--- src/rtl/div_pkg.sv ---
// Shared types for the restoring divider: FSM state encoding and the
// per-micro-operation control vector layout driven by div_cu.
package div_pkg;
  localparam int W_DEF = 8;

  typedef enum logic [3:0] {
    IDLE, LOAD_M, LOAD_Q, SHIFT, SUB, FIX, CHECK, OUTPUT_A, OUTPUT_Q, STOP
  } state_t;

  localparam int CV_LOAD_M = 0;
  localparam int CV_LOAD_Q = 1;
  localparam int CV_SHIFT  = 2;
  localparam int CV_SUB    = 3;
  localparam int CV_FIX    = 4;
  localparam int CV_OUT_A  = 5;
  localparam int CV_OUT_Q  = 6;
  localparam int CV_N      = 7;

  typedef logic [CV_N-1:0] ctl_t;
endpackage

--- src/rtl/restoring_div_if.sv ---
// Host-side bus of the divider: shared operand input, shared result output,
// and status strobes. master = host controller, slave = divider.
interface restoring_div_if #(parameter int W = 8);
  logic         start;
  logic [W-1:0] inbus;
  logic [W-1:0] outbus;
  logic         busy;
  logic         stop;
  logic         dz;

  modport master (output start, inbus, input outbus, busy, stop, dz);
  modport slave  (input start, inbus, output outbus, busy, stop, dz);
endinterface

--- src/rtl/div_cu.sv ---
// Divider controller: next-state and one-hot micro-op decode from the current
// state and datapath status. The state register lives in the datapath top.
module div_cu
  import div_pkg::*;
(
  input  state_t state,
  input  logic   start,
  input  logic   a_sign,
  input  logic   cnt_zero,
  input  logic   m_zero,
  output state_t state_nxt,
  output ctl_t   ctl,
  output logic   restore,
  output logic   stop,
  output logic   busy
);
  always_comb begin
    state_nxt = state;
    ctl       = '0;
    restore   = 1'b0;
    stop      = 1'b0;
    busy      = (state != IDLE);
    case (state)
      IDLE:     if (start) state_nxt = LOAD_M;
      LOAD_M:   begin ctl[CV_LOAD_M] = 1'b1; state_nxt = LOAD_Q; end
      LOAD_Q:   begin
        ctl[CV_LOAD_Q] = 1'b1;
        state_nxt = m_zero ? OUTPUT_A : SHIFT;
      end
      SHIFT:    begin ctl[CV_SHIFT] = 1'b1; state_nxt = SUB; end
      SUB:      begin ctl[CV_SUB] = 1'b1; state_nxt = FIX; end
      // Negative partial remainder after SUB means M did not fit: add it back.
      FIX:      begin ctl[CV_FIX] = 1'b1; restore = a_sign; state_nxt = CHECK; end
      CHECK:    state_nxt = cnt_zero ? OUTPUT_A : SHIFT;
      OUTPUT_A: begin ctl[CV_OUT_A] = 1'b1; state_nxt = OUTPUT_Q; end
      OUTPUT_Q: begin ctl[CV_OUT_Q] = 1'b1; state_nxt = STOP; end
      STOP:     begin stop = 1'b1; state_nxt = IDLE; end
      default:  state_nxt = IDLE;
    endcase
  end
endmodule

--- src/rtl/restoring_div.sv ---
// Sequential unsigned restoring divider datapath (A/M/Q/cnt, add/sub, output
// mux) with the state register; sequencing decoded by div_cu.
module restoring_div
  import div_pkg::*;
#(
  parameter int W = W_DEF
) (
  input  logic             clk,
  input  logic             rst_n,
  restoring_div_if.slave   bus
);
  localparam int CW = $clog2(W+1);

  state_t        state_q, state_d;
  logic [W:0]    a_q, a_d;
  logic [W-1:0]  m_q, m_d;
  logic [W-1:0]  q_q, q_d;
  logic [CW-1:0] cnt_q, cnt_d;
  logic          dz_q, dz_d;

  ctl_t ctl;
  logic restore, stop, busy;

  div_cu u_cu (
    .state     (state_q),
    .start     (bus.start),
    .a_sign    (a_q[W]),
    .cnt_zero  (cnt_q == '0),
    .m_zero    (m_q == '0),
    .state_nxt (state_d),
    .ctl       (ctl),
    .restore   (restore),
    .stop      (stop),
    .busy      (busy)
  );

  always_comb begin
    a_d   = a_q;
    m_d   = m_q;
    q_d   = q_q;
    cnt_d = cnt_q;
    dz_d  = dz_q;
    if (ctl[CV_LOAD_M]) m_d = bus.inbus;
    if (ctl[CV_LOAD_Q]) begin
      q_d   = bus.inbus;
      a_d   = '0;
      cnt_d = CW'(W);
      dz_d  = (m_q == '0);
    end
    // {A,Q} shifted as one register; A's sign bit falls off the top.
    if (ctl[CV_SHIFT]) begin
      a_d = {a_q[W-1:0], q_q[W-1]};
      q_d = {q_q[W-2:0], 1'b0};
    end
    if (ctl[CV_SUB]) a_d = a_q - {1'b0, m_q};
    if (ctl[CV_FIX]) begin
      if (restore) a_d = a_q + {1'b0, m_q};
      q_d[0] = ~restore;
      cnt_d  = cnt_q - CW'(1);
    end
  end

  always_ff @(posedge clk or negedge rst_n) begin
    if (!rst_n) begin
      state_q <= IDLE;
      a_q     <= '0;
      m_q     <= '0;
      q_q     <= '0;
      cnt_q   <= '0;
      dz_q    <= 1'b0;
    end else begin
      state_q <= state_d;
      a_q     <= a_d;
      m_q     <= m_d;
      q_q     <= q_d;
      cnt_q   <= cnt_d;
      dz_q    <= dz_d;
    end
  end

  // Zero divisor reports remainder = dividend, quotient = all ones.
  always_comb begin
    bus.outbus = '0;
    if (ctl[CV_OUT_A])      bus.outbus = dz_q ? q_q : a_q[W-1:0];
    else if (ctl[CV_OUT_Q]) bus.outbus = dz_q ? '1 : q_q;
  end

  assign bus.busy = busy;
  assign bus.stop = stop;
  assign bus.dz   = dz_q & (ctl[CV_OUT_A] | ctl[CV_OUT_Q] | stop);
endmodule

--- src/flat_wrapper.sv ---
// flat-port wrapper written by rule: the top's interface ports become plain ports
module restoring_div_flat import div_pkg::*;
#(
  parameter int W = W_DEF
)
  (clk, rst_n, bus_start, bus_inbus, bus_outbus, bus_busy, bus_stop, bus_dz);
  restoring_div_if #(.W(W)) bus_i ();
  input  logic clk;
  input  logic rst_n;
  input wire logic [$bits(bus_i.start)-1:0] bus_start;
  input wire logic [$bits(bus_i.inbus)-1:0] bus_inbus;
  output wire logic [$bits(bus_i.outbus)-1:0] bus_outbus;
  output wire logic [$bits(bus_i.busy)-1:0] bus_busy;
  output wire logic [$bits(bus_i.stop)-1:0] bus_stop;
  output wire logic [$bits(bus_i.dz)-1:0] bus_dz;
  assign bus_i.start = bus_start;
  assign bus_i.inbus = bus_inbus;
  assign bus_outbus = bus_i.outbus;
  assign bus_busy = bus_i.busy;
  assign bus_stop = bus_i.stop;
  assign bus_dz = bus_i.dz;
  restoring_div #(.W(W)) u_core (.clk(clk), .rst_n(rst_n), .bus(bus_i));
endmodule
--- config.mk ---
export PLATFORM = ihp-sg13g2
export DESIGN_NAME = restoring_div_flat
export DESIGN_NICKNAME = d
export VERILOG_FILES = /design/src/rtl/div_pkg.sv /design/src/rtl/restoring_div_if.sv /design/src/rtl/div_cu.sv /design/src/rtl/restoring_div.sv /design/src/flat_wrapper.sv
export SDC_FILE = /design/constraint.sdc
export NUM_CORES = 1
export LEC_CHECK = 0
export BUFFER_PORTS_ARGS = -buffer_cell sg13g2_buf_1
export CAP_MARGIN = 20
export CORE_ASPECT_RATIO = 2
export CORE_MARGIN = 20
export CORE_UTILIZATION = 55
export CTS_CLUSTER_DIAMETER = 150
export DETAILED_ROUTE_END_ITERATION = 12
export GPL_ROUTABILITY_DRIVEN = 0
export PLACE_DENSITY = 0.75
export SYNTH_ARGS = -nofsm -noshare
export SYNTH_HDL_FRONTEND = slang
export SYNTH_HIERARCHICAL = 1
export SYNTH_SLANG_ARGS = --single-unit
--- constraint.sdc ---
create_clock -name clk -period 2.37 [get_ports clk]
set_input_delay 0.237 -clock clk [delete_from_list [all_inputs] [get_ports clk]]
set_output_delay 0.237 -clock clk [all_outputs]
set_load 0.01 [all_outputs]
==> results of run 1 <==
[logic make-up after synthesis]
logic type / after synthesis / synth area share (%)
XOR/XNOR: 15 / 4.34
buffers and inverters: 38 / 7.98
AO/OA/AOI/OAI: 88 / 18.2
AND/OR/NAND/NOR: 181 / 32.0
multiplexers: 12 / 4.37
flip-flops: 34 / 33.2
[worst max-delay path: cells and delay by family, from the launching register on]
family,cells,cell delay [ps]
buffers and inverters,4,620
flip-flops,1,270
AND/OR/NAND/NOR,4,540
[state kept, by name, indices dropped and copies added, names as in the netlist]
register / count
u_core/a_q: 9
u_core/cnt_q: 4
u_core/dz_q: 1
u_core/m_q: 8
u_core/q_q: 8
u_core/state_q: 4
[per-layer routing]
metal	vias to the layer above	GRT usage, %	part of all wire [%]	wire (um)
Metal5	-	0	0.10	10
Metal3	145	9.28	35	3490
Metal2	1264	23.1	56	5540
Metal4	4	0.150	9.2	916
Metal1	1401	-	-	-
[worst max-delay path by stage]
stage	from	to	slack, ps	depth (start not counted)
after floorplan	u_core/state_q[1]	u_core/a_q[8]	960	10
after CTS	u_core/state_q[0]	bus_outbus[1]	480	8
after global routing	u_core/state_q[0]	bus_outbus[1]	300	8
after global placement	u_core/m_q[0]	u_core/a_q[8]	740	9
after detailed placement	u_core/m_q[0]	u_core/a_q[8]	660	9
final	u_core/state_q[0]	bus_outbus[1]	480	8
[cells in the mapped netlist, types with 7 or more instances]
library cell / n / share of area, %
a21oi_1: 28 / 5.1
a221oi_1: 15 / 4.3
a22oi_1: 7 / 1.5
and2_1: 9 / 1.6
buf_1: 12 / 1.7
dfrbpq_1: 34 / 33
inv_1: 14 / 1.5
mux2_1: 11 / 4.0
nand2_1: 36 / 5.2
nand2b_1: 15 / 2.7
nand3_1: 7 / 1.3
nor2_1: 43 / 6.2
nor2b_1: 19 / 3.4
nor3_1: 20 / 3.6
nor4_1: 7 / 1.5
o21ai_1: 33 / 6.0
xor2_1: 10 / 2.9
[report_power, final]
part | internal, mW | switching, mW
Combinational | 0.740 | 1.01
Clock | 0.147 | 0.147
Sequential | 1.15 | 0.197
Total | 2.04 | 1.36
[layout make-up]
cell class	instances	area [um^2]	share of cell area (%)
clock inverter	6	32.7	0.622
clock buffer	9	131	2.49
multi-input combinational	296	2960	56.3
timing repair buffer	53	385	7.32
sequential	34	1670	31.7
inverter	15	83.5	1.59
==> flow_summary_export.csv, run 1 <==
group,metric,value,unit
run_status,status,"finished, final reports clean",
grt,antenna_found_initial,0,
drt,vias_per_cell,6.81,
logic_synthesis,ys_warn_count,5,
sta,fin_tns_setup,0,ps
sta,maxSlewViolCount,0,
drt,drc,0,
drt,first_pass_iters,4,
die,die-height,175,um
layout,final_net_count,420,
logic_synthesis,avgSynthCellArea,13.6,um^2
worst_hold_path,hp-class,"input pin to flip-flop",
grt,grt_max_degree,9,
clocking,clock-sinks,34,
place,dp.cells,398,
drt,drt-total-wl,9960,um
clocking,cts_buffer_depth,2,
worst_setup_path,criticalPathCategory,"flip-flop to output port",
drt,ant_nets,0,
worst_setup_path,rr_worst_depth,9,
logic_synthesis,synth-main-ff-cell,"dfrbpq_1",
worst_setup_path,cp.arrival,1650,ps
place,place_area,5090,um^2
place,place_ws,665,ps
sta,post-route-period-util,79.7,%
layout,finalInstanceArea,5250,um^2
logic_synthesis,syn_inst,368,
die,ioPinCount,22,
sta,worst_hold_slack,194,ps
layout,fill_cells,517,
sta,layout_setup_ws,481,ps
die,core_area,8890,um^2
sta,grt_setup_unrepaired,"false",
power,powerDensity,647,nW/um^2
clocking,cts_root_buf,"buf_4",
sta,max_slew_margin,74.3,%
sta,period_minus_slack,1890,ps
drt,vias,2814,
sta,fmax,0.529,GHz
worst_hold_path,hold-path-endpoint,"u_core/m_q[6]",
power,p_leak,245,nW
worst_setup_path,worstSetupEndpointType,"output port",
sta,setup_viol,0,
drt,routedWlPerCell,24.1,um
drt,drtIter0Drc,230,
grt,grtUsageTotal,7.78,%
run,cap_violations,0,
worst_setup_path,worstSetupStartpointType,"flip-flop",
logic_synthesis,yosysSeqAreaShare,33.2,%
clocking,cts_setup_buffers,0,
die,die_w,108,um
layout,layoutNonFillerInstCount,413,
layout,final_cell_mix,"buf_1 (53), nor2_1 (43), nand2_1 (36), dfrbpq_1 (34), o21ai_1 (33)",
place,dpl.hpwl,8020,um
worst_setup_path,critPathSlowestCell,"dfrbpq_1",
clocking,hold_buffers,0,
clocking,clk_pin_slew_worst_paths,40,ps
worst_hold_path,hold_path.startpoint,"bus_inbus[6]",
die,dieArea,18800,um^2
logic_synthesis,synth_nets,379,
clocking,cts_tree,"built",
layout,diodes,0,
worst_setup_path,r2r_slack,610,ps
worst_setup_path,crit_path_max_incr_delay,270,ps
worst_setup_path,cp_data_required_time,2130,ps
sta,drv_fanout,0,
worst_hold_path,worstHoldPathCells,3,
sta,tightest_slew,645,ps
layout,fin_util,59.1,%
logic_synthesis,synth_area,5020,um^2
grt,grt_pass1_wl,15900,um
layout,areaGrowthSynthToFinish,4.59,%
clocking,worstSkewPairLatency,230,ps
worst_setup_path,path_max_fanout,8,
layout,final_common_cell,"buf_1",
die,num_tap_cells,0,
die,start_util,56.5,%
worst_setup_path,crit_path_frequent_cell,"buf_1",
worst_setup_path,worstPathCellList,"inv_1 > nor3_2 > buf_1 > buf_1 > nand2_1 > nor2_1 > nor3_1 > buf_1",
power,finalPower,3.40,mW
logic_synthesis,ys_ff_latch,34,
layout,drive_above_1_share,5.33,%
sta,hold_viol,0,
grt,grt_pass1_vias,2491,
worst_setup_path,rr_startpoint,"u_core/m_q[0]",
clocking,post_cts_resized,0,
sta,fin_skew,3.44,ps
grt,grt-ovfl-total,0,
clocking,cts_buffers,9,
power,vdd_ir_drop_max,7030,uV
worst_setup_path,timing.rr.end,"u_core/a_q[8]",
die,rows,35,
clocking,htreeDepth,3,
logic_synthesis,ys_types,38,
place,port_buffers,21,
No activity file was read; power rests on OpenSTA's default activity.
==> inputs of run 2 (changes only) <==
- ABC_AREA: default -> 1
- CORE_UTILIZATION: 55 -> 54
- PLACE_DENSITY: 0.75 -> 0.78
- clock period: 2.37 -> 1.5 ns (I/O delays scaled with it)
==> flow_summary_export.csv, run 2 <==
group,metric,value,unit
logic_synthesis,synth_area_leaders,"dfrbpq_1 (40%), nand2_1 (8.9%), o21ai_1 (8.7%)",
layout,regArea,1680,um^2
layout,diodes,0,
worst_setup_path,critPathCapture,"u_core/a_q[8]",
layout,final_common_cell,"buf_1",
logic_synthesis,yosysSeqAreaShare,40.1,%
drt,first_pass_iters,4,
layout,fin_util,62.9,%
layout,final_cell_mix,"buf_1 (52), nand2_1 (47), inv_1 (41), o21ai_1 (40), nand3_1 (35)",
place,dpl.hpwl,6840,um
drt,drtIter0Drc,279,
sta,hold_viol,0,
sta,worst_hold_slack,96.1,ps
run_status,status,"finished, final reports clean",
worst_setup_path,r2r_slack,130,ps
grt,grt_pass1_vias,2114,
sta,drv_fanout,0,
sta,grt_setup_unrepaired,"false",
drt,wl_metal3,2590,um
layout,fill_cells,439,
run,cap_violations,0,
place,place_area,4430,um^2
logic_synthesis,synth_top_area_share,40.1,%
drt,ant_nets,0,
die,die_w,102,um
place,port_buffers,21,
clocking,clock-sinks,34,
logic_synthesis,synth.largest_area_cell,"dfrbpq_1",
logic_synthesis,synth_area,4160,um^2
grt,grt_max_degree,9,
drt,routedWlPerCell,22.2,um
clocking,clk_pin_slew_worst_paths,40,ps
grt,antenna_found_initial,0,
logic_synthesis,ys_warn_count,5,
drt,drc,0,
drt,dr.max_layer_used,"Metal4",
die,dieArea,16700,um^2
sta,period_minus_slack,1370,ps
clocking,cts_buffer_depth,2,
sta,fin_tns_setup,0,ps
logic_synthesis,yosysMostFrequentCell,"nand2_1",
worst_setup_path,cp.arrival,1480,ps
logic_synthesis,avgSynthCellArea,13.0,um^2
logic_synthesis,syn_inst,320,
sta,maxSlewViolCount,0,
sta,post-route-period-util,91.6,%
layout,largest-register,"u_core/a_q",
worst_setup_path,path_max_fanout,3,
layout,drive_above_1_share,15.0,%
power,powerDensity,886,nW/um^2
layout,reg_top3,"u_core/a_q: 9 flops, u_core/m_q: 8 flops, u_core/q_q: 8 flops",
die,rows,32,
worst_setup_path,rr_startpoint,"u_core/m_q[2]",
logic_synthesis,ys_ff_latch,34,
logic_synthesis,synth-main-ff-cell,"dfrbpq_1",
worst_setup_path,criticalPathCategory,"flip-flop to flip-flop",
drt,vias_per_cell,6.19,
sta,tightest_slew,231,ps
logic_synthesis,ys_types,27,
die,num_tap_cells,0,
drt,metal4RoutedLength,734,um
power,p_leak,186,nW
worst_setup_path,rr_worst_depth,15,
drt,drt-total-wl,8460,um
layout,finalInstanceArea,4670,um^2
worst_setup_path,worstSetupStartpointType,"flip-flop",
clocking,cts_root_buf,"buf_4",
logic_synthesis,synth_common_cells,"nand2_1 (51), o21ai_1 (40), inv_1 (35), nand3_1 (35), dfrbpq_1 (34)",
sta,fin_skew,6.38,ps
clocking,cts_buffers,9,
clocking,cts_tree,"built",
die,ioPinCount,22,
die,start_util,55.9,%
worst_setup_path,crit_start,"u_core/m_q[2]",
grt,grt_pass1_wl,13500,um
worst_setup_path,timing.rr.end,"u_core/a_q[8]",
layout,final_net_count,388,
grt,grt-ovfl-total,0,
die,core_area,7430,um^2
sta,max_slew_margin,90.8,%
drt,vias,2357,
grt,grtUsageTotal,7.51,%
sta,setup_viol,0,
clocking,worstSkewPairLatency,220,ps
worst_setup_path,cp_data_required_time,1600,ps
layout,multi_input_area,2200,um^2
logic_synthesis,synth_nets,331,
layout,largest_reg_flops,9,
worst_setup_path,worstSetupEndpointType,"flip-flop",
sta,fmax,0.727,GHz
die,die-height,164,um
power,vdd_ir_drop_max,9340,uV
drt,wl_metal2,5130,um
clocking,htreeDepth,3,
worst_hold_path,hp-class,"input pin to flip-flop",
layout,areaGrowthSynthToFinish,12.4,%
run 2: cell count changes after synthesis, moves of 9 or more:
| cell | before | now |
|---|---|---|
| inv_1 | 14 | 35 |
| nor2_1 | 43 | 31 |
| a21oi_1 | 28 | 5 |
| nand2_1 | 36 | 51 |
| nand3_1 | 7 | 35 |
| nor3_1 | 20 | 4 |
| mux2_1 | 11 | 0 |
| nand2_2 | 0 | 23 |
| nor2b_1 | 19 | 2 |
| xor2_1 | 10 | 1 |
run 2: power by group:
part | switching [mW] | total [mW] | internal (mW)
clock | 0.226 | 0.457 | 0.232
combinational | 1.07 | 1.70 | 0.626
sequential | 0.233 | 1.98 | 1.75
run 2: area by class of cell:
type | instances | area share, %
inverter | 41 | 5.16
clock inverter | 6 | 0.699
sequential | 34 | 35.9
multi-input combinational | 237 | 47.0
timing repair buffer | 54 | 8.46
clock buffer | 9 | 2.80
run 2: what timing repair did:
item,4_1_cts,5_1_grt
setup endpoints to repair,0,10
gates resized for setup,0,13
hold buffers,0,0
setup buffers,0,6
run 2: metal layers:
metal | track usage, % | vias up
Metal5 | 0 | -
Metal4 | 0 | 0
Metal3 | 7.51 | 101
Metal2 | 25.4 | 1048
Metal1 | - | 1208
run 2: kinds of logic after synthesis:
group / Yosys count / share of synthesized area, %
AOI/OAI and AO/OA: 64 / 15.6
xor gates and xnor gates: 8 / 2.79
buffers and inverters: 49 / 7.60
DFF: 34 / 40.1
and+or+nand+nor: 165 / 34.0
run 2: worst min-delay path by stage:
stage	to	start	depth (start not counted)
finish	u_core/m_q[0]	bus_inbus[0]	3
floorplan	u_core/a_q[0]	rst_n	0
detailed placement	u_core/cnt_q[3]	u_core/cnt_q[3]	1
global placement	u_core/cnt_q[3]	u_core/cnt_q[3]	1
global route	u_core/m_q[0]	bus_inbus[0]	3
CTS	u_core/m_q[0]	bus_inbus[0]	3
run 2: critical path, cell delays in order (launching register included):
cell	delay, ps
dfrbpq_1	210
xor2_1	220
nand2_2	120
nand2_2	50
nand2_2	60
nand2_2	40
nand2_2	60
nand2_2	50
nand2_2	60
nand2_2	40
nand2_2	60
nand3_1	50
nand3_1	70
nand3_1	50
nand2_1	60
nor2_2	60
run 2: stage by stage:
stage	setup WS [ps]	power, mW	cells
6_report	125	4.14	381
4_1_cts	5.00	4.08	375
2_1_floorplan	169	3.15	320
5_1_grt	13.6	4.43	381
3_5_place_dp	60.1	3.62	360
3_3_place_gp	122	3.59	360
==> inputs of run 3 (changes only) <==
- CORE_ASPECT_RATIO: 2 -> default
- CORE_UTILIZATION: 54 -> 55
- CTS_BUF_LIST: default -> sg13g2_buf_8
- PLACE_DENSITY: 0.78 -> 0.79
- SKIP_CTS_REPAIR_TIMING: default -> 1
==> flow_summary_export.csv, run 3 (same netlist as run 2, synthesis figures left out) <==
group,metric,value,unit
layout,drive_above_1_share,14.2,%
worst_hold_path,hp-class,"input pin to flip-flop",
worst_setup_path,timing.rr.end,"u_core/a_q[8]",
place,dpl.hpwl,6340,um
worst_setup_path,criticalPathCategory,"flip-flop to flip-flop",
power,internal_power,2.81,mW
worst_setup_path,critPathCapture,"u_core/a_q[8]",
sta,fmax,0.713,GHz
clocking,worstSkewPairLatency,180,ps
power,vdd_ir_drop_max,8630,uV
worst_setup_path,cp.arrival,1460,ps
layout,final_cell_mix,"nand2_1 (48), buf_1 (44), inv_1 (41), o21ai_1 (40), nand3_1 (35)",
worst_setup_path,crit_start,"u_core/a_q[0]",
drt,drtIter0Drc,160,
grt,grt-ovfl-total,0,
clocking,clock-sinks,34,
drt,vias,2358,
die,core_area,7190,um^2
layout,largest_reg_flops,9,
drt,vias_per_cell,6.30,
sta,setup_viol,0,
run_status,status,"finished, final reports clean",
worst_setup_path,cp_data_required_time,1560,ps
place,place_ws,35.4,ps
sta,fin_tns_setup,0,ps
worst_setup_path,rr_startpoint,"u_core/a_q[0]",
sta,grt_setup_unrepaired,"true",
layout,final_net_count,381,
sta,post-route-period-util,93.5,%
grt,grt_pass1_vias,2263,
sta,tightest_slew,246,ps
die,rows,22,
die,die-height,127,um
drt,drc,0,
drt,first_pass_iters,4,
worst_setup_path,rr_worst_depth,16,
die,ioPinCount,22,
clocking,cts_root_buf,"buf_8",
power,pwr-share-seq,45.2,%
sta,maxSlewViolCount,0,
worst_hold_path,worstHoldPathCells,3,
layout,fin_util,65.4,%
layout,final_common_cell,"nand2_1",
layout,fill_cells,378,
power,switching_power,1.57,mW
layout,regArea,1670,um^2
drt,ant_nets,0,
power,pwr-share-clk,16.6,%
die,num_tap_cells,0,
die,dieArea,16100,um^2
layout,layoutNonFillerInstCount,374,
layout,areaGrowthSynthToFinish,13.0,%
clocking,cts_buffer_depth,2,
worst_setup_path,path_max_fanout,5,
die,start_util,57.9,%
grt,antenna_found_initial,0,
clocking,clk_pin_slew_worst_paths,30,ps
drt,drt-total-wl,8280,um
layout,largest-register,"u_core/a_q",
power,powerDensity,933,nW/um^2
power,swShare,35.9,%
sta,period_minus_slack,1400,ps
power,p_leak,180,nW
place,port_buffers,21,
grt,grt_max_degree,9,
layout,multi_input_area,2190,um^2
grt,grtUsageTotal,7.63,%
power,finalPower,4.38,mW
worst_setup_path,worstSetupStartpointType,"flip-flop",
worst_setup_path,worstSetupEndpointType,"flip-flop",
sta,layout_setup_ws,98.1,ps
power,pwr-share-comb,38.2,%
clocking,cts_tree,"built",
clocking,cts_buffers,9,
run,cap_violations,0,
die,die_w,127,um
layout,diodes,0,
layout,reg_top3,"u_core/a_q: 9 flops, u_core/m_q: 8 flops, u_core/q_q: 8 flops",
worst_setup_path,r2r_slack,100,ps
drt,routedWlPerCell,22.1,um
place,dp.cells,355,
clocking,htreeDepth,3,
sta,fin_skew,2.50,ps
sta,drv_fanout,0,
grt,grt_pass1_wl,13500,um
sta,max_slew_margin,90.2,%
sta,hold_viol,0,
## run 3: final cells by class
| cell class | instances | share of cell area (%) |
|---|---|---|
| repair buffers | 47 | 7.38 |
| clock buffers | 9 | 4.52 |
| inverters | 41 | 5.14 |
| multi-input cells | 237 | 46.7 |
| clock inverters | 6 | 0.696 |
| flip-flops and latches | 34 | 35.5 |
## run 3: how the worst min path moves through the flow
stage                               start               to  slack (ps)
final                        bus_inbus[2]    u_core/m_q[2]         160
after CTS                    bus_inbus[2]    u_core/m_q[2]         150
after global placement    u_core/cnt_q[3]  u_core/cnt_q[3]         270
after detailed placement  u_core/cnt_q[3]  u_core/cnt_q[3]         270
after floorplan                     rst_n    u_core/a_q[0]         250
after global routing         bus_inbus[0]    u_core/m_q[0]         150
## run 3: power by group through the flow
stage / registers, mW / logic (mW) / clock network [mW]
floorplan: 1.91 / 1.24 / 0
finish: 1.98 / 1.67 / 0.727
CTS: 1.97 / 1.62 / 0.736
global placement: 1.97 / 1.56 / 0
detailed placement: 1.98 / 1.61 / 0
global route: 2.01 / 1.88 / 0.781
## run 3: stage by stage
step                instance area (um^2)  hold slack [ps]
floorplan                           4160              246
global placement                    4390              270
detailed placement                  4390              273
CTS                                 4640              149
global route                        4700              154
finish                              4700              156
## run 3: critical path, cell delays in order (launching register included)
cell and delay, ps:
dfrbpq_2 210, nand2_2 70, o21ai_1 150, nand2_2 100, nand2_2 40, nand2_2 70, nand2_2 40, nand2_2 60
nand2_2 40, nand2_1 80, nand2_2 40, nand2_2 60, nand3_1 60, nand3_1 80, nand3_1 60, nand2_1 70
nor2_2 50
## run 3: metal layers
layer   global-route usage [%]  up-vias  routed length, um
Metal4                       0        0                490
Metal3                    10.8      104               3340
Metal5                       0        -                  0
Metal1                       -     1195                  -
Metal2                    21.1     1059               4450
